### config.mk
export PLATFORM = asap7
export DESIGN_NAME = roi_color_classifier_flat
export DESIGN_NICKNAME = d
export VERILOG_FILES = /design/src/rtl/roi_color_classifier_if.sv /design/src/rtl/roi_color_classifier.sv /design/src/flat_wrapper.sv
export SDC_FILE = /design/constraint.sdc
export NUM_CORES = 1
export LEC_CHECK = 0
export BUFFER_PORTS_ARGS = -buffer_cell BUFx2_ASAP7_75t_R
export CORE_ASPECT_RATIO = 0.9
export CORE_MARGIN = 2
export CORE_UTILIZATION = 30
export CORNER = WC
export DETAILED_ROUTE_END_ITERATION = 6
export GPL_TIMING_DRIVEN = 0
export SLEW_MARGIN = 5
export SYNTH_ARGS = -nofsm -noshare
export SYNTH_HDL_FRONTEND = slang
export SYNTH_SLANG_ARGS = --single-unit
### constraint.sdc
# times in ps, capacitances in fF
create_clock -name clk -period 3720 [get_ports clk]
set_input_delay 186 -clock clk [delete_from_list [all_inputs] [get_ports clk]]
set_output_delay 186 -clock clk [all_outputs]
set_load 10 [all_outputs]
### src/rtl/roi_color_classifier_if.sv
// Pixel, configuration and frame-result bundle for roi_color_classifier.
// hist_idx/hist_count are present only when COLOR_HIST_READ_EN is defined.
interface roi_color_classifier_if #(
  parameter int COORD_W = 10,
  parameter int COUNT_W = 16
);
  logic               pixel_valid;
  logic               frame_start;
  logic [COORD_W-1:0] x_coord;
  logic [COORD_W-1:0] y_coord;
  logic [7:0]         pixel_r;
  logic [7:0]         pixel_g;
  logic [7:0]         pixel_b;
  logic [COORD_W-1:0] roi_x0;
  logic [COORD_W-1:0] roi_x1;
  logic [COORD_W-1:0] roi_y0;
  logic [COORD_W-1:0] roi_y1;
  logic               cfg_we;
  logic [2:0]         cfg_idx;
  logic [47:0]        cfg_data;
  logic [3:0]         pix_class;
  logic               in_roi;
  logic [3:0]         frame_color;
  logic [COUNT_W-1:0] frame_count;
  logic               color_valid;
  logic [3:0]         stable_color;
  logic               stable_valid;
  logic               overrun;
  logic               busy;
`ifdef COLOR_HIST_READ_EN
  logic [2:0]         hist_idx;
  logic [COUNT_W-1:0] hist_count;
`endif

  modport master (
    output pixel_valid, frame_start, x_coord, y_coord, pixel_r, pixel_g, pixel_b,
    output roi_x0, roi_x1, roi_y0, roi_y1, cfg_we, cfg_idx, cfg_data,
`ifdef COLOR_HIST_READ_EN
    output hist_idx,
    input  hist_count,
`endif
    input  pix_class, in_roi, frame_color, frame_count, color_valid,
    input  stable_color, stable_valid, overrun, busy
  );

  modport slave (
    input  pixel_valid, frame_start, x_coord, y_coord, pixel_r, pixel_g, pixel_b,
    input  roi_x0, roi_x1, roi_y0, roi_y1, cfg_we, cfg_idx, cfg_data,
`ifdef COLOR_HIST_READ_EN
    input  hist_idx,
    output hist_count,
`endif
    output pix_class, in_roi, frame_color, frame_count, color_valid,
    output stable_color, stable_valid, overrun, busy
  );
endinterface

### src/rtl/roi_color_classifier.sv
// ROI colour classifier: per-pixel class match, per-frame class histogram, sequential arg-max
// and cross-frame debounce. Optional snapshot read port enabled by macro COLOR_HIST_READ_EN.
module roi_color_classifier #(
  parameter int NUM_COLORS    = 4,
  parameter int COORD_W       = 10,
  parameter int COUNT_W       = 16,
  parameter int STABLE_FRAMES = 3,
  parameter int MIN_PIXELS    = 50
) (
  input  logic                  clk,
  input  logic                  reset,
  roi_color_classifier_if.slave pix_if
);

  typedef enum logic [1:0] {ACCUM = 2'd0, SCAN = 2'd1, DECIDE = 2'd2} state_e;

  localparam int                 RUN_W     = $clog2(STABLE_FRAMES + 1);
  localparam logic [RUN_W-1:0]   RUN_MAX   = RUN_W'(STABLE_FRAMES);
  localparam logic [RUN_W-1:0]   RUN_ONE   = RUN_W'(1);
  localparam logic [COUNT_W-1:0] CNT_MAX   = {COUNT_W{1'b1}};
  localparam logic [COUNT_W-1:0] CNT_ONE   = COUNT_W'(1);
  localparam logic [COUNT_W-1:0] CNT_ZERO  = {COUNT_W{1'b0}};
  localparam logic [COUNT_W-1:0] MIN_CNT   = COUNT_W'(MIN_PIXELS);
  localparam logic [47:0]        THR_CLEAR = 48'hFF00_FF00_FF00;
  localparam logic [2:0]         LAST_IDX  = 3'(NUM_COLORS - 1);

  function automatic logic thr_match(input logic [47:0] thr, input logic [7:0] r,
                                     input logic [7:0] g, input logic [7:0] b);
    thr_match = (r >= thr[47:40]) && (r <= thr[39:32]) &&
                (g >= thr[31:24]) && (g <= thr[23:16]) &&
                (b >= thr[15:8])  && (b <= thr[7:0]);
  endfunction

  function automatic logic [COUNT_W-1:0] sat_inc(input logic [COUNT_W-1:0] cnt, input logic inc);
    sat_inc = (inc && (cnt != CNT_MAX)) ? (cnt + CNT_ONE) : cnt;
  endfunction

  state_e             state_q, state_d;
  logic [47:0]        thr_q   [NUM_COLORS];
  logic [COUNT_W-1:0] count_q [NUM_COLORS];
  logic [COUNT_W-1:0] snap_q  [NUM_COLORS];
  logic               fs_q, fend_q;
  logic               in_roi_s;
  logic [3:0]         class_s, pix_class_q;
  logic [2:0]         idx_q, idx_d, best_idx_q, best_idx_d;
  logic [COUNT_W-1:0] best_q, best_d, snap_sel_s;
  logic [3:0]         win_s;
  logic [3:0]         frame_color_q, frame_color_d, stable_color_q, stable_color_d;
  logic [COUNT_W-1:0] frame_count_q, frame_count_d;
  logic               color_valid_q, color_valid_d, stable_valid_q, stable_valid_d;
  logic               overrun_q, busy_q;
  logic [RUN_W-1:0]   run_q, run_d;

  assign in_roi_s = (pix_if.x_coord >= pix_if.roi_x0) && (pix_if.x_coord < pix_if.roi_x1) &&
                    (pix_if.y_coord >= pix_if.roi_y0) && (pix_if.y_coord < pix_if.roi_y1);

  // Descending scan so the lowest matching index is the last to write class_s.
  always_comb begin
    class_s = 4'd0;
    for (int k = NUM_COLORS - 1; k >= 0; k--) begin
      class_s = thr_match(thr_q[k], pix_if.pixel_r, pix_if.pixel_g, pix_if.pixel_b) ?
                4'(k + 1) : class_s;
    end
  end

  // Snapshot entry currently visited by the arg-max scan.
  always_comb begin
    snap_sel_s = CNT_ZERO;
    for (int k = 0; k < NUM_COLORS; k++) begin
      snap_sel_s = (idx_q == 3'(k)) ? snap_q[k] : snap_sel_s;
    end
  end

  // Threshold table; out-of-range indices never match and are dropped.
  always_ff @(posedge clk or posedge reset) begin
    if (reset) begin
      for (int k = 0; k < NUM_COLORS; k++) thr_q[k] <= THR_CLEAR;
    end else begin
      for (int k = 0; k < NUM_COLORS; k++) begin
        if (pix_if.cfg_we && (pix_if.cfg_idx == 3'(k))) thr_q[k] <= pix_if.cfg_data;
      end
    end
  end

  // Stage 1 classification, frame-edge detect, histogram counters and snapshots.
  always_ff @(posedge clk or posedge reset) begin
    if (reset) begin
      fs_q        <= 1'b0;
      fend_q      <= 1'b0;
      pix_class_q <= 4'd0;
      overrun_q   <= 1'b0;
      for (int k = 0; k < NUM_COLORS; k++) begin
        count_q[k] <= CNT_ZERO;
        snap_q[k]  <= CNT_ZERO;
      end
    end else begin
      fs_q        <= pix_if.frame_start;
      fend_q      <= pix_if.frame_start & ~fs_q;
      pix_class_q <= (pix_if.pixel_valid && in_roi_s) ? class_s : 4'd0;
      overrun_q   <= fend_q && (state_q != ACCUM);
      for (int k = 0; k < NUM_COLORS; k++) begin
        if (fend_q) begin
          count_q[k] <= CNT_ZERO;
          // The pixel landing in stage 2 this cycle belongs to the closing frame.
          if (state_q == ACCUM) snap_q[k] <= sat_inc(count_q[k], pix_class_q == 4'(k + 1));
        end else begin
          count_q[k] <= sat_inc(count_q[k], pix_class_q == 4'(k + 1));
        end
      end
    end
  end

  // Arg-max scan, decision and debounce.
  always_comb begin
    state_d        = state_q;
    idx_d          = idx_q;
    best_d         = best_q;
    best_idx_d     = best_idx_q;
    win_s          = 4'd0;
    frame_color_d  = frame_color_q;
    frame_count_d  = frame_count_q;
    color_valid_d  = 1'b0;
    stable_color_d = stable_color_q;
    stable_valid_d = 1'b0;
    run_d          = run_q;
    case (state_q)
      ACCUM: begin
        if (fend_q) begin
          state_d    = SCAN;
          idx_d      = 3'd0;
          best_d     = CNT_ZERO;
          best_idx_d = 3'd0;
        end else begin
          state_d = ACCUM;
        end
      end
      SCAN: begin
        if (snap_sel_s > best_q) begin
          best_d     = snap_sel_s;
          best_idx_d = idx_q;
        end else begin
          best_d     = best_q;
          best_idx_d = best_idx_q;
        end
        if (idx_q == LAST_IDX) begin
          state_d = DECIDE;
        end else begin
          idx_d = idx_q + 3'd1;
        end
      end
      DECIDE: begin
        win_s         = (best_q > MIN_CNT) ? ({1'b0, best_idx_q} + 4'd1) : 4'd0;
        frame_color_d = win_s;
        frame_count_d = (best_q > MIN_CNT) ? best_q : CNT_ZERO;
        color_valid_d = 1'b1;
        if (win_s == frame_color_q) begin
          run_d = (run_q < RUN_MAX) ? (run_q + RUN_ONE) : run_q;
        end else begin
          run_d = RUN_ONE;
        end
        if ((run_d == RUN_MAX) && (win_s != stable_color_q)) begin
          stable_color_d = win_s;
          stable_valid_d = 1'b1;
        end else begin
          stable_color_d = stable_color_q;
        end
        state_d = ACCUM;
      end
      default: state_d = ACCUM;
    endcase
  end

  // FSM state and registered frame results.
  always_ff @(posedge clk or posedge reset) begin
    if (reset) begin
      state_q        <= ACCUM;
      idx_q          <= 3'd0;
      best_q         <= CNT_ZERO;
      best_idx_q     <= 3'd0;
      frame_color_q  <= 4'd0;
      frame_count_q  <= CNT_ZERO;
      color_valid_q  <= 1'b0;
      stable_color_q <= 4'd0;
      stable_valid_q <= 1'b0;
      run_q          <= {RUN_W{1'b0}};
      busy_q         <= 1'b0;
    end else begin
      state_q        <= state_d;
      idx_q          <= idx_d;
      best_q         <= best_d;
      best_idx_q     <= best_idx_d;
      frame_color_q  <= frame_color_d;
      frame_count_q  <= frame_count_d;
      color_valid_q  <= color_valid_d;
      stable_color_q <= stable_color_d;
      stable_valid_q <= stable_valid_d;
      run_q          <= run_d;
      busy_q         <= (state_d != ACCUM);
    end
  end

`ifdef COLOR_HIST_READ_EN
  logic [COUNT_W-1:0] hist_sel_s, hist_q;

  // Debug read mux; unmapped indices read as zero.
  always_comb begin
    hist_sel_s = CNT_ZERO;
    for (int k = 0; k < NUM_COLORS; k++) begin
      hist_sel_s = (pix_if.hist_idx == 3'(k)) ? snap_q[k] : hist_sel_s;
    end
  end

  // Registered histogram read data.
  always_ff @(posedge clk or posedge reset) begin
    if (reset) hist_q <= CNT_ZERO;
    else       hist_q <= hist_sel_s;
  end

  assign pix_if.hist_count = hist_q;
`endif

  assign pix_if.in_roi       = in_roi_s;
  assign pix_if.pix_class    = pix_class_q;
  assign pix_if.frame_color  = frame_color_q;
  assign pix_if.frame_count  = frame_count_q;
  assign pix_if.color_valid  = color_valid_q;
  assign pix_if.stable_color = stable_color_q;
  assign pix_if.stable_valid = stable_valid_q;
  assign pix_if.overrun      = overrun_q;
  assign pix_if.busy         = busy_q;

endmodule

### src/flat_wrapper.sv
// flat-port wrapper written by rule: the top's interface ports become plain ports
module roi_color_classifier_flat 
#(
  parameter int NUM_COLORS    = 4,
  parameter int COORD_W       = 10,
  parameter int COUNT_W       = 16,
  parameter int STABLE_FRAMES = 3,
  parameter int MIN_PIXELS    = 50
)
  (clk, reset, pix_if_pixel_valid, pix_if_frame_start, pix_if_x_coord, pix_if_y_coord, pix_if_pixel_r, pix_if_pixel_g, pix_if_pixel_b, pix_if_roi_x0, pix_if_roi_x1, pix_if_roi_y0, pix_if_roi_y1, pix_if_cfg_we, pix_if_cfg_idx, pix_if_cfg_data, pix_if_pix_class, pix_if_in_roi, pix_if_frame_color, pix_if_frame_count, pix_if_color_valid, pix_if_stable_color, pix_if_stable_valid, pix_if_overrun, pix_if_busy);
  roi_color_classifier_if #(.COORD_W(COORD_W), .COUNT_W(COUNT_W)) pix_if_i ();
  input  logic clk;
  input  logic reset;
  input wire logic [$bits(pix_if_i.pixel_valid)-1:0] pix_if_pixel_valid;
  input wire logic [$bits(pix_if_i.frame_start)-1:0] pix_if_frame_start;
  input wire logic [$bits(pix_if_i.x_coord)-1:0] pix_if_x_coord;
  input wire logic [$bits(pix_if_i.y_coord)-1:0] pix_if_y_coord;
  input wire logic [$bits(pix_if_i.pixel_r)-1:0] pix_if_pixel_r;
  input wire logic [$bits(pix_if_i.pixel_g)-1:0] pix_if_pixel_g;
  input wire logic [$bits(pix_if_i.pixel_b)-1:0] pix_if_pixel_b;
  input wire logic [$bits(pix_if_i.roi_x0)-1:0] pix_if_roi_x0;
  input wire logic [$bits(pix_if_i.roi_x1)-1:0] pix_if_roi_x1;
  input wire logic [$bits(pix_if_i.roi_y0)-1:0] pix_if_roi_y0;
  input wire logic [$bits(pix_if_i.roi_y1)-1:0] pix_if_roi_y1;
  input wire logic [$bits(pix_if_i.cfg_we)-1:0] pix_if_cfg_we;
  input wire logic [$bits(pix_if_i.cfg_idx)-1:0] pix_if_cfg_idx;
  input wire logic [$bits(pix_if_i.cfg_data)-1:0] pix_if_cfg_data;
  output wire logic [$bits(pix_if_i.pix_class)-1:0] pix_if_pix_class;
  output wire logic [$bits(pix_if_i.in_roi)-1:0] pix_if_in_roi;
  output wire logic [$bits(pix_if_i.frame_color)-1:0] pix_if_frame_color;
  output wire logic [$bits(pix_if_i.frame_count)-1:0] pix_if_frame_count;
  output wire logic [$bits(pix_if_i.color_valid)-1:0] pix_if_color_valid;
  output wire logic [$bits(pix_if_i.stable_color)-1:0] pix_if_stable_color;
  output wire logic [$bits(pix_if_i.stable_valid)-1:0] pix_if_stable_valid;
  output wire logic [$bits(pix_if_i.overrun)-1:0] pix_if_overrun;
  output wire logic [$bits(pix_if_i.busy)-1:0] pix_if_busy;
  assign pix_if_i.pixel_valid = pix_if_pixel_valid;
  assign pix_if_i.frame_start = pix_if_frame_start;
  assign pix_if_i.x_coord = pix_if_x_coord;
  assign pix_if_i.y_coord = pix_if_y_coord;
  assign pix_if_i.pixel_r = pix_if_pixel_r;
  assign pix_if_i.pixel_g = pix_if_pixel_g;
  assign pix_if_i.pixel_b = pix_if_pixel_b;
  assign pix_if_i.roi_x0 = pix_if_roi_x0;
  assign pix_if_i.roi_x1 = pix_if_roi_x1;
  assign pix_if_i.roi_y0 = pix_if_roi_y0;
  assign pix_if_i.roi_y1 = pix_if_roi_y1;
  assign pix_if_i.cfg_we = pix_if_cfg_we;
  assign pix_if_i.cfg_idx = pix_if_cfg_idx;
  assign pix_if_i.cfg_data = pix_if_cfg_data;
  assign pix_if_pix_class = pix_if_i.pix_class;
  assign pix_if_in_roi = pix_if_i.in_roi;
  assign pix_if_frame_color = pix_if_i.frame_color;
  assign pix_if_frame_count = pix_if_i.frame_count;
  assign pix_if_color_valid = pix_if_i.color_valid;
  assign pix_if_stable_color = pix_if_i.stable_color;
  assign pix_if_stable_valid = pix_if_i.stable_valid;
  assign pix_if_overrun = pix_if_i.overrun;
  assign pix_if_busy = pix_if_i.busy;
  roi_color_classifier #(.NUM_COLORS(NUM_COLORS), .COORD_W(COORD_W), .COUNT_W(COUNT_W), .STABLE_FRAMES(STABLE_FRAMES), .MIN_PIXELS(MIN_PIXELS)) u_core (.clk(clk), .reset(reset), .pix_if(pix_if_i));
endmodule
==> summary.md, run 1 <==
| Metric | Value |
|---|---|
| Post-route setup TNS | `0 ps` |
| Die Ht | `between 30 and 40 um` |
| Final nets | `between 2000 and 3000` |
| HP Class | `in -> reg` |
| Hold path depth | `1` |
| CTS tree | `done` |
| Syn_area_per_cell | `0.1518 um2` |
| CP endpoint kind | `output port` |
| Number of synthesized register bits | `between 300 and 400` |
| Non-Filler Instances | `just under 3000` |
| Crit-path max FO | `4` |
| Power Density | `905.6 mW/mm2` |
| Netlist cell types | `50` |
| Total number of vias | `21560` |
| Post-DRT Antenna Nets | `0` |
| Ys Warns | `1` |
| RePlAce Congestion | `~0.56` |
| Drt pass-1 iters | `5` |
| Clock skew | `approximately 14 ps` |
| Seq. cell area | `143.7 um2` |
| Cells on worst reg2reg path | `13` |
| Max VDD drop | `~0.51 mV` |
| Leak | `~3600 nW` |
| Fraction of layout instances using a drive strength above 1 | `around two fifths` |
| CP startpoint kind | `input pin` |
| Post-CTS Hold Buffers | `0` |
| Critical path required time | `3534 ps` |
| Worst-Skew Late Latency | `between 100 and 150 ps` |
| N_diodes | `0` |
| Via/cell ratio | `roughly 7.4` |
| RSZ-0062 raised after global routing | `false` |
| CTS Root Cell | `BUFx8` |
| Min Tclk post-route | `752.4 ps` |
| Post-synthesis cell count | `just over 2000` |
| Final period utilization | `20.23%` |
| Overflow after GRT | `0` |
| Hold Vio Cnt, Final | `0` |
| FMAX | `~1.3 GHz` |
| Clock Pin Slew Worst Setup and Hold Paths | `24 ps` |
| Cts repair resizes | `0` |
| Max-cap viol count | `0` |
| Core ar. | `0.001019 mm2` |
| Fillers | `4994` |
| Seq/Total Area, Yosys | `between 40 and 50%` |
| Std-Cell Rows | `~110` |
| Reg2Reg Setup Slack | `~3000 ps` |
| Pin count of the biggest net entering global routing | `38` |
| Slew at the pin with the worst max-slew slack | `120.3 ps` |
| Clock buffer depth | `3` |
| Total GRT Usage | `a little under 7%` |
| Wire per inst | `around 2.6 um` |
| Crit path largest cell delay | `slightly above 60 ps` |
| Worst r2r dst | `u_core.best_q[0]` |
| Initial Util | `about 30%` |
| Status | `complete, no violations` |
| Rel. slew slack | `a little over three fifths` |
| DIE WIDTH | `roughly 38 um` |
| H-Tree Depth | `1` |
| Cells after DPL | `between 2000 and 3000` |
| Cell mode on critical path | `BUFx2` |
| Reg2reg start | `u_core.idx_q[0]` |
| # IOs | `about 170` |
| Initial drt markers | `430` |
| Main area contributors after synthesis | `DFFASRHQNx1 47%, OA21x2 7.9%, NAND2x1 7.1%` |
| Hold EP | `u_core.fs_q` |
| Post-Route WL | `~7600 um` |
| Setup CP Type | `in -> out` |
| Area Growth Syn to Fin | `16.23%` |
| Final setup vio count | `0` |
| Die ar. | `0.001301 mm2` |
| CTS sink cnt | `approximately 380` |
| Asr flop ratio synth | `100.0%` |
| Yosys top cell by area | `DFFASRHQNx1` |
| Synth top area share | `46.59%` |
| WP data arrival | `approximately 570 ps` |
| CP max-delay cell | `BUFx2` |
| Multi-input gate area | `around 150 um2` |
| Count of port buffers added during placement | `between 150 and 200` |
| Syn Std Cell Area | `about 300 um2` |
| Drt drc | `0` |
| TritonCTS Buffers | `22` |
| Min-delay src | `pix_if_frame_start` |
| Top_reg_cell synth | `DFFASRHQNx1` |
| Worst-path cell chain | `BUFx2 > INVx1 > AO22x1 > OR3x1 > OA21x2 > AO221x1 > NAND2x1 > AND4x1 > BUFx2 > BUFx2` |
| First-pass GRT wire length | `11370 um` |
| DP Wirelength | `between 5000 and 6000 um` |
| Fin area | `358.4 um2` |
| Post-CTS Setup Bufs | `0` |
| Max Slew Vio Count | `0` |
| Vias in the first global route | `approximately 19000` |
| Placed Instance Area | `349.4 um2` |
==> synth_stat cells, types with 7 or more instances <==
library cell    n
OA22x2         28
AO22x1         41
OA211x2        67
XOR2x2         46
OR5x1          10
OR3x1          64
XNOR2x2        33
OAI21x1        38
AOI211x1        7
MAJx2          49
AO221x1        21
AO21x1        113
AOI21x1        15
AND3x1         19
BUFx2         114
AND4x1         14
OA21x2        239
NAND2x1       250
OR2x2          51
DFFASRHQNx1   379
OR4x1          34
NOR2x1         72
AND2x2        125
INVx1         121
OA222x2        21
==> how the worst max path moves through the flow <==
| stage | startpoint | end | slack [ps] | cells after the start |
|---|---|---|---|---|
| 4_1_cts | pix_if_y_coord[2] | pix_if_in_roi | 2957 | 10 |
| 2_1_floorplan | reset | u_core.thr_q[104] | 977 | 1 |
| 3_3_place_gp | reset | u_core.thr_q[121] | 203 | 2 |
| 3_5_place_dp | pix_if_y_coord[2] | pix_if_in_roi | 2958 | 10 |
| 6_report | pix_if_y_coord[7] | pix_if_in_roi | 2968 | 10 |
| 5_1_grt | pix_if_y_coord[2] | pix_if_in_roi | 2947 | 10 |
==> per-stage QoR <==
step	util [%]	hold WS (ps)	total power [W]	setup slack, ps
finish	35.17	52.62	0.0003246	2968
floorplan	-	79.08	0.0002328	977.3
detailed placement	34.29	82.21	0.0002543	2958
global placement	33.88	82.30	0.0002552	203.0
global route	35.17	40.26	0.0003360	2947
CTS	35.17	45.94	0.0003256	2957
==> layout by cell type (no fill, tap or decap), types with 3 or more instances in the layout <==
master / n
DFFASRHQNx1: 379
XNOR2x2: 33
OR2x2: 51
AO221x1: 21
AO22x1: 41
BUFx3: 4
BUFx16f: 33
AO222x2: 5
OA21x2: 239
AOI22x1: 3
BUFx10: 3
OA211x2: 67
AND4x1: 14
OA22x2: 28
INVx2: 5
OR3x1: 64
TIEHIx1: 379
BUFx2: 283
NAND2x1: 250
AND2x2: 125
INVx1: 120
INVx4: 3
AO21x1: 113
OAI21x1: 38
MAJx2: 49
OAI22x1: 5
BUFx8: 6
XOR2x2: 46
AO32x1: 5
NOR2x1: 72
AND3x1: 19
INVx5: 3
OA222x2: 21
AOI21x1: 15
OR5x1: 10
OA31x2: 3
INVx3: 3
BUFx12f: 4
OR4x1: 34
AOI211x1: 7
==> layout make-up <==
| type | count | share of cell area (%) |
|---|---|---|
| Buffer | 124 | 2.791 |
| Clock buffer | 32 | 2.315 |
| Inverter | 126 | 1.570 |
| Tap cell | 281 | 2.286 |
| Multi-Input combinational cell | 1400 | 41.58 |
| Tie cell | 380 | 4.637 |
| Clock inverter | 8 | 0.1953 |
| Sequential cell | 379 | 40.08 |
| Timing Repair Buffer | 179 | 4.540 |
==> critical path: cells and delay by family <==
family	cells	cell delay, ps
buffers and inverters	4	143
AO/OA/AOI/OAI	3	128
AND/OR/NAND/NOR	3	108
==> kinds of logic after synthesis <==
group / synth area share (%)
AOI/OAI and AO/OA: 22.94
xor gates and xnor gates: 4.165
adders and majority gates: 2.085
buffers and inverters: 5.054
DFF: 46.59
other: 0.02837
and+or+nand+nor: 19.13
==> state kept, by name, indices dropped and copies added (netlist names), 4 cells and up <==
name                        flops
u_core.best_q                  16
u_core.count_q                 64
u_core.pix_if.frame_color       4
u_core.pix_if.frame_count      16
u_core.pix_if.stable_color      4
u_core.snap_q                  64
u_core.thr_q                  192
==> per-layer routing <==
layer  track usage [%]  up-vias  wire length (um)
M1                   -     7827                 -
M2               16.32    12450              3043
M3               13.44     1129              3605
M4               1.997      149               686
M5               1.608        2               300
M6                   0        2                 0
M7                   0        -                 0
==> report_power, final <==
group,switching [W],leakage (nW),internal (W)
Sequential,0.0000138,881,0.0000960
Combinational,0.0000713,2490,0.0000688
Clock,0.0000339,188,0.0000373
Total,0.000119,3560,0.000202
Power figures use the tool's default switching activity.
==> inputs of run 2 (changes only) <==
==> constraint.sdc (replaced) <==
# times in ps, capacitances in fF
create_clock -name clk -period 720 [get_ports clk]
set_input_delay 36 -clock clk [delete_from_list [all_inputs] [get_ports clk]]
set_output_delay 36 -clock clk [all_outputs]
set_load 10 [all_outputs]
==> run 2 against run 1 <==
Total power rose to 5.2 times the previous value. Wire length rose by 1.1%. Die area did not move. Via count rose by 3.7%. Clock power rose to 5.2 times the previous value. Sequential share of layout area fell by 1.4 points.
==> summary.md, run 2 (synthesis gave the netlist of run 1 again) <==
| Metric | Value |
|---|---|
| Highest metal used | `M6` |
| Worst-Skew Late Latency | `138 ps (+2 ps)` |
| Fillers | `4956 (-0.76%)` |
| WL M4 | `663 um (-3.4%)` |
| M2 Wirelength | `3066 um (+0.76%)` |
| FMAX | `around 1.4 GHz` |
| CP endpoint kind | `register` |
| WP data arrival | `804 ps (+238 ps)` |
| Post-DRT Antenna Nets | `0 (unchanged)` |
| WHS | `5.668 ps (-46.96 ps)` |
| M3 routed WL | `3667 um (+1.7%)` |
| Initial drt markers | `413 (-4.0%)` |
| Max-cap viol count | `0 (unchanged)` |
| Drt drc | `0 (unchanged)` |
| Hold Vio Cnt, Final | `0 (unchanged)` |
| Max FFs per register | `192 (unchanged)` |
| Setup CP Type | `reg -> reg` |
| CTS tree | `done` |
| Sw frac | `36.80% (+0.14 points)` |
| Psw | `0.0006229 W (+420%)` |
| Overflow after GRT | `0 (unchanged)` |
| First-pass GRT wire length | `11650 um (+2.4%)` |
| Final nets | `2951 (+7.2%)` |
| CTS sink cnt | `379 (unchanged)` |
| Clock skew | `15.30 ps (+1.235 ps)` |
| Std-Cell Rows | `112 (unchanged)` |
| Via/cell ratio | `7.192 (-3.0%)` |
| Placed Instance Area | `347.1 um2 (-0.66%)` |
| Status | `complete, no violations` |
| Total GRT Usage | `6.928% (+0.10 points)` |
| Wire per inst | `2.484 um (-5.4%)` |
| Clock Power Share | `21.9% (about the same)` |
| Post-Route WL | `7720 um (+1.1%)` |
| RSZ-0062 raised after global routing | `false` |
| Die Ht | `34.42 um (unchanged)` |
| Drt pass-1 iters | `4 (-1)` |
| RePlAce Congestion | `0.5685 (+0.67%)` |
| Vias in the first global route | `20120 (+6.0%)` |
| Clock buffer depth | `3 (unchanged)` |
| Most flops, register | `u_core.thr_q` |
| N_diodes | `0 (unchanged)` |
| Post-route setup TNS | `0 ps (unchanged)` |
| Leak | `3709 nW (+4.3%)` |
| Clock Pin Slew Worst Setup and Hold Paths | `28 ps (+4 ps)` |
| Fraction of layout instances using a drive strength above 1 | `43.47% (+4.3 points)` |
| Pin count of the biggest net entering global routing | `95 (+150%)` |
| Critical path required time | `825 ps (-2709 ps)` |
| Rel. slew slack | `31.79% (-31 points)` |
| Power Density | `4554 mW/mm2 (+400%)` |
| # IOs | `173 (unchanged)` |
| Max VDD drop | `2.123 mV (+310%)` |
| Cells on worst reg2reg path | `12 (-1)` |
| Seq pwr share | `33.6% (-0.5 points)` |
| Total number of vias | `22350 (+3.7%)` |
| Core ar. | `0.001019 mm2 (unchanged)` |
| Slew at the pin with the worst max-slew slack | `218.3 ps (+97.97 ps)` |
| Hold path depth | `4 (+3)` |
| Max Slew Vio Count | `0 (unchanged)` |
| Cell-internal power | `0.001066 W (+430%)` |
| Min Tclk post-route | `roughly 700 ps` |
| DP Wirelength | `5816 um (-1.6%)` |
| DIE WIDTH | `37.80 um (unchanged)` |
| H-Tree Depth | `1 (unchanged)` |
| Final setup vio count | `0 (unchanged)` |
| HP Class | `in -> reg` |
| CTS Root Cell | `BUFx8` |
| Logic pwr share | `44.5% (+0.6 points)` |
| Die ar. | `0.001301 mm2 (unchanged)` |
| CP startpoint kind | `register` |
| Most frequent cells in the layout | `489 x BUFx2, 379 x DFFASRHQNx1, 379 x TIEHIx1` |
| Crit-path max FO | `10 (+6)` |
| Initial Util | `30.26% (unchanged)` |
| Biggest regs | `u_core.thr_q (192), u_core.count_q (64), u_core.snap_q (64)` |
| TritonCTS Buffers | `23 (+4.5%)` |
| Commonest non-fill, non-tap cell in the layout | `BUFx2` |
| Area Growth Syn to Fin | `20.52%` |
| Fin area | `371.7 um2 (+3.7%)` |
| Final period utilization | `a little over nine tenths` |
| Count of port buffers added during placement | `166 (unchanged)` |
## run 2: per-layer routing
| metal | GRT usage (%) | vias to the layer above |
|---|---|---|
| M2 | 16.73 | 12780 |
| M4 | 1.594 | 169 |
| M3 | 13.74 | 1169 |
| M5 | 1.741 | 4 |
| M6 | 0 | 0 |
| M7 | 0 | - |
| M1 | - | 8226 |
## run 2: worst paths after layout
path	from	end	slack, ps
min in group asynchronous	reset	u_core.thr_q[159]	7
max reg2reg	u_core.idx_q[1]	u_core.best_q[14]	20
min	pix_if_pixel_valid	u_core.pix_if.pix_class[0]	6
min reg2reg	u_core.pix_if.frame_count[5]	u_core.pix_if.frame_count[5]	82
max	u_core.idx_q[1]	u_core.best_q[14]	20
max in group asynchronous	reset	u_core.thr_q[168]	515
## run 2: power groups by stage
stage | Combinational [W] | Clock [W] | Sequential (W)
floorplan | 0.000618 | 0 | 0.000565
finish | 0.000754 | 0.000371 | 0.000568
detailed placement | 0.000725 | 0 | 0.000575
global route | 0.000789 | 0.000391 | 0.000573
CTS | 0.000751 | 0.000376 | 0.000568
global placement | 0.000719 | 0 | 0.000578
## run 2: stage by stage
stage | worst slack [ps] | cells | power, W | utilization (%)
6_report | 20.44 | 3108 | 0.001693 | 36.47
2_1_floorplan | 38.27 | 2409 | 0.001183 | -
3_3_place_gp | -252.3 | 2856 | 0.001298 | 33.88
4_1_cts | 13.02 | 3104 | 0.001694 | 36.45
3_5_place_dp | 17.78 | 2860 | 0.001300 | 34.07
5_1_grt | 6.241 | 3108 | 0.001754 | 36.47
## run 2: critical path: stages, from the launching register on
cell,delay (ps)
DFFASRHQNx1,117
BUFx3,58
BUFx2,55
OA211x2,66
OR3x1,67
NAND2x1,39
AND4x1,53
OA31x2,43
AOI211x1,22
BUFx6f,43
NOR2x2,27
BUFx2,41
AO21x1,30
## run 2: final cells by class
class / count / area, um2 / share of cell area (%)
multi-input cells: 1400 / 149.0 / 40.10
flip-flops and latches: 379 / 143.7 / 38.66
plain buffers: 124 / 10.00 / 2.691
repair buffers: 377 / 29.01 / 7.807
clock buffers: 33 / 8.442 / 2.271
inverters: 126 / 5.759 / 1.550
tie cells: 380 / 16.62 / 4.472
well taps: 281 / 8.194 / 2.205
clock inverters: 8 / 0.9185 / 0.2471
## run 2: timing repair
action,in CTS,in global routing
hold endpoints to repair,352,0
hold buffers,203,0
endpoints found under the setup margin,0,2
setup buffers,0,4
==> inputs of run 3 (changes only) <==
==> constraint.sdc (replaced) <==
# times in ps, capacitances in fF
create_clock -name clk -period 900 [get_ports clk]
set_input_delay 45 -clock clk [delete_from_list [all_inputs] [get_ports clk]]
set_output_delay 45 -clock clk [all_outputs]
set_load 10 [all_outputs]
==> run 3 against run 2 <==
Design area shrank 0.75%. Global-route usage is essentially flat. Clock power shrank 20%. Largest power group unchanged.
==> summary.md, run 3 (synthesis gave the netlist of run 1 again) <==
| Metric | Value |
|---|---|
| Status | `complete, no violations` |
| Setup CP Type | `reg -> reg` |
| Total number of vias | `22330 (-0.085%)` |
| Post-CTS Setup Bufs | `0 (unchanged)` |
| Multi-input gate area | `149.0 um2 (unchanged)` |
| First-pass GRT wire length | `11600 um (-0.38%)` |
| Max VDD drop | `1.684 mV (-21%)` |
| Seq. cell area | `143.7 um2 (unchanged)` |
| RePlAce Congestion | `0.5685 (unchanged)` |
| Biggest regs | `u_core.thr_q (192), u_core.count_q (64), u_core.snap_q (64)` |
| TritonCTS Buffers | `23 (unchanged)` |
| Clock Pin Slew Worst Setup and Hold Paths | `24 ps (-4 ps)` |
| CP endpoint kind | `register` |
| Max-cap viol count | `0 (unchanged)` |
| Post-route setup TNS | `0 ps (unchanged)` |
| Drt drc | `0 (unchanged)` |
| Crit path largest cell delay | `121 ps (+4 ps)` |
| Fillers | `4944 (-0.24%)` |
| Area Growth Syn to Fin | `19.62%` |
| Leak | `3671 nW (-1.0%)` |
| Via/cell ratio | `7.275 (+1.2%)` |
| Slew at the pin with the worst max-slew slack | `246.8 ps (+28.53 ps)` |
| Clock skew | `15.33 ps (+0.02780 ps)` |
| Initial drt markers | `470 (+14%)` |
| Most flops, register | `u_core.thr_q` |
| Die ar. | `0.001301 mm2 (unchanged)` |
| WP data arrival | `823 ps (+19 ps)` |
| Std-Cell Rows | `112 (unchanged)` |
| H-Tree Depth | `1 (unchanged)` |
| Die Ht | `34.42 um (unchanged)` |
| Min Tclk post-route | `717.4 ps (+17.87 ps)` |
| Final period utilization | `79.71% (-17 points)` |
| Worst-path cell chain | `BUFx3 > BUFx2 > OA211x2 > OR3x1 > NAND2x1 > AND4x1 > OA31x2 > AOI211x1 > BUFx6f > NOR2x2 > BUFx12f > AO21x2` |
| Commonest non-fill, non-tap cell in the layout | `BUFx2` |
| Initial Util | `30.26% (unchanged)` |
| Hold Vio Cnt, Final | `0 (unchanged)` |
| Worst-Skew Late Latency | `138 ps (about the same)` |
| Vias in the first global route | `19930 (-0.94%)` |
| Wire per inst | `2.509 um (+1.0%)` |
| Overflow after GRT | `0 (unchanged)` |
| Worst setup margin | `182.6 ps (+162.1 ps)` |
| Post-DRT Antenna Nets | `0 (unchanged)` |
| Core ar. | `0.001019 mm2 (unchanged)` |
| Pre-CTS WS | `197.8 ps (+180.0 ps)` |
| N_diodes | `0 (unchanged)` |
| HP Class | `in -> reg` |
| Non-Filler Instances | `3070 (-1.2%)` |
| Cells after DPL | `2860 (unchanged)` |
| Post-Route WL | `7702 um (-0.23%)` |
| DIE WIDTH | `37.80 um (unchanged)` |
| Clock buffer depth | `3 (unchanged)` |
| Count of port buffers added during placement | `166 (unchanged)` |
| CTS tree | `done` |
| Placed Instance Area | `347.1 um2 (unchanged)` |
| # IOs | `173 (unchanged)` |
| Fin area | `368.9 um2 (-0.75%)` |
| Most frequent cells in the layout | `451 x BUFx2, 379 x DFFASRHQNx1, 379 x TIEHIx1` |
| CTS sink cnt | `379 (unchanged)` |
| Drt pass-1 iters | `4 (unchanged)` |
| CP max-delay cell | `DFFASRHQNx1` |
| Rel. slew slack | `22.87% (-8.9 points)` |
| RSZ-0062 raised after global routing | `false` |
| Critical path required time | `1005 ps (+181 ps)` |
| Total GRT Usage | `6.911% (-0.017 points)` |
| Crit-path max FO | `10 (unchanged)` |
| CP startpoint kind | `register` |
| FMAX | `1.394 GHz (-2.5%)` |
| DP Wirelength | `5816 um (unchanged)` |
| Pin count of the biggest net entering global routing | `95 (unchanged)` |
| Post-CTS Hold Buffers | `165 (-19%)` |
| Final nets | `2913 (-1.3%)` |
| Max Slew Vio Count | `0 (unchanged)` |
| Post-Route Utilization | `36.20% (-0.27 points)` |
| CTS Root Cell | `BUFx8` |
| Max FFs per register | `192 (unchanged)` |
| Fraction of layout instances using a drive strength above 1 | `42.70% (-0.77 points)` |
| Final setup vio count | `0 (unchanged)` |
| Power Density | `3648 mW/mm2 (-20%)` |
[run 3: cell count changes in the layout (fill, tap and decap cells not counted)]
cell   delta
BUFx2    -38
[run 3: layout make-up]
| cell class | count | share of cell area (%) |
|---|---|---|
| tap | 281 | 2.221 |
| sequential | 379 | 38.95 |
| buffer | 124 | 2.711 |
| inverter | 126 | 1.561 |
| timing repair buffer | 339 | 7.114 |
| multi-input combinational | 1400 | 40.40 |
| clock inverter | 8 | 0.2490 |
| clock buffer | 33 | 2.288 |
| tie | 380 | 4.506 |
[run 3: power breakdown]
part / internal [W] / switching, W
clock network: 0.000156 / 0.000140
logic: 0.000293 / 0.000299
registers: 0.000397 / 0.0000570
[run 3: critical path, delay by kind of cell (launching register included)]
| family | cells | cell delay, ps |
|---|---|---|
| buffers and inverters | 4 | 199 |
| AO/OA/AOI/OAI | 4 | 163 |
| AND/OR/NAND/NOR | 4 | 196 |
| flip-flops | 1 | 121 |
[run 3: final timing paths]
kind                                              start                           end  slack [ps]  cells after the start
hold reg to reg            u_core.pix_if.frame_count[5]  u_core.pix_if.frame_count[5]          82                      1
min in group asynchronous                         reset             u_core.thr_q[159]          18                      5
setup / recovery                        u_core.idx_q[1]              u_core.best_q[0]         183                     12
hold / removal                      pix_if_cfg_data[18]              u_core.thr_q[66]           5                      4
setup reg to reg                        u_core.idx_q[1]              u_core.best_q[0]         183                     12
max in group asynchronous                         reset             u_core.thr_q[168]         667                      6
[run 3: stage by stage]
step	hold slack, ps	total power [W]
final	4.526	0.001346
after global routing	0.5981	0.001394
after CTS	0.1411	0.001351
after detailed placement	54.14	0.001040
after global placement	54.31	0.001039
after floorplan	26.14	0.0009471
[run 3: layer usage]
metal / vias to the layer above / global-route usage (%) / wire [um]
M1: 8150 / - / -
M2: 12820 / 16.65 / 3067
M3: 1185 / 13.59 / 3630
M4: 173 / 1.661 / 662
M5: 4 / 1.877 / 342
M6: 0 / 0 / 0
M7: - / 0 / 0
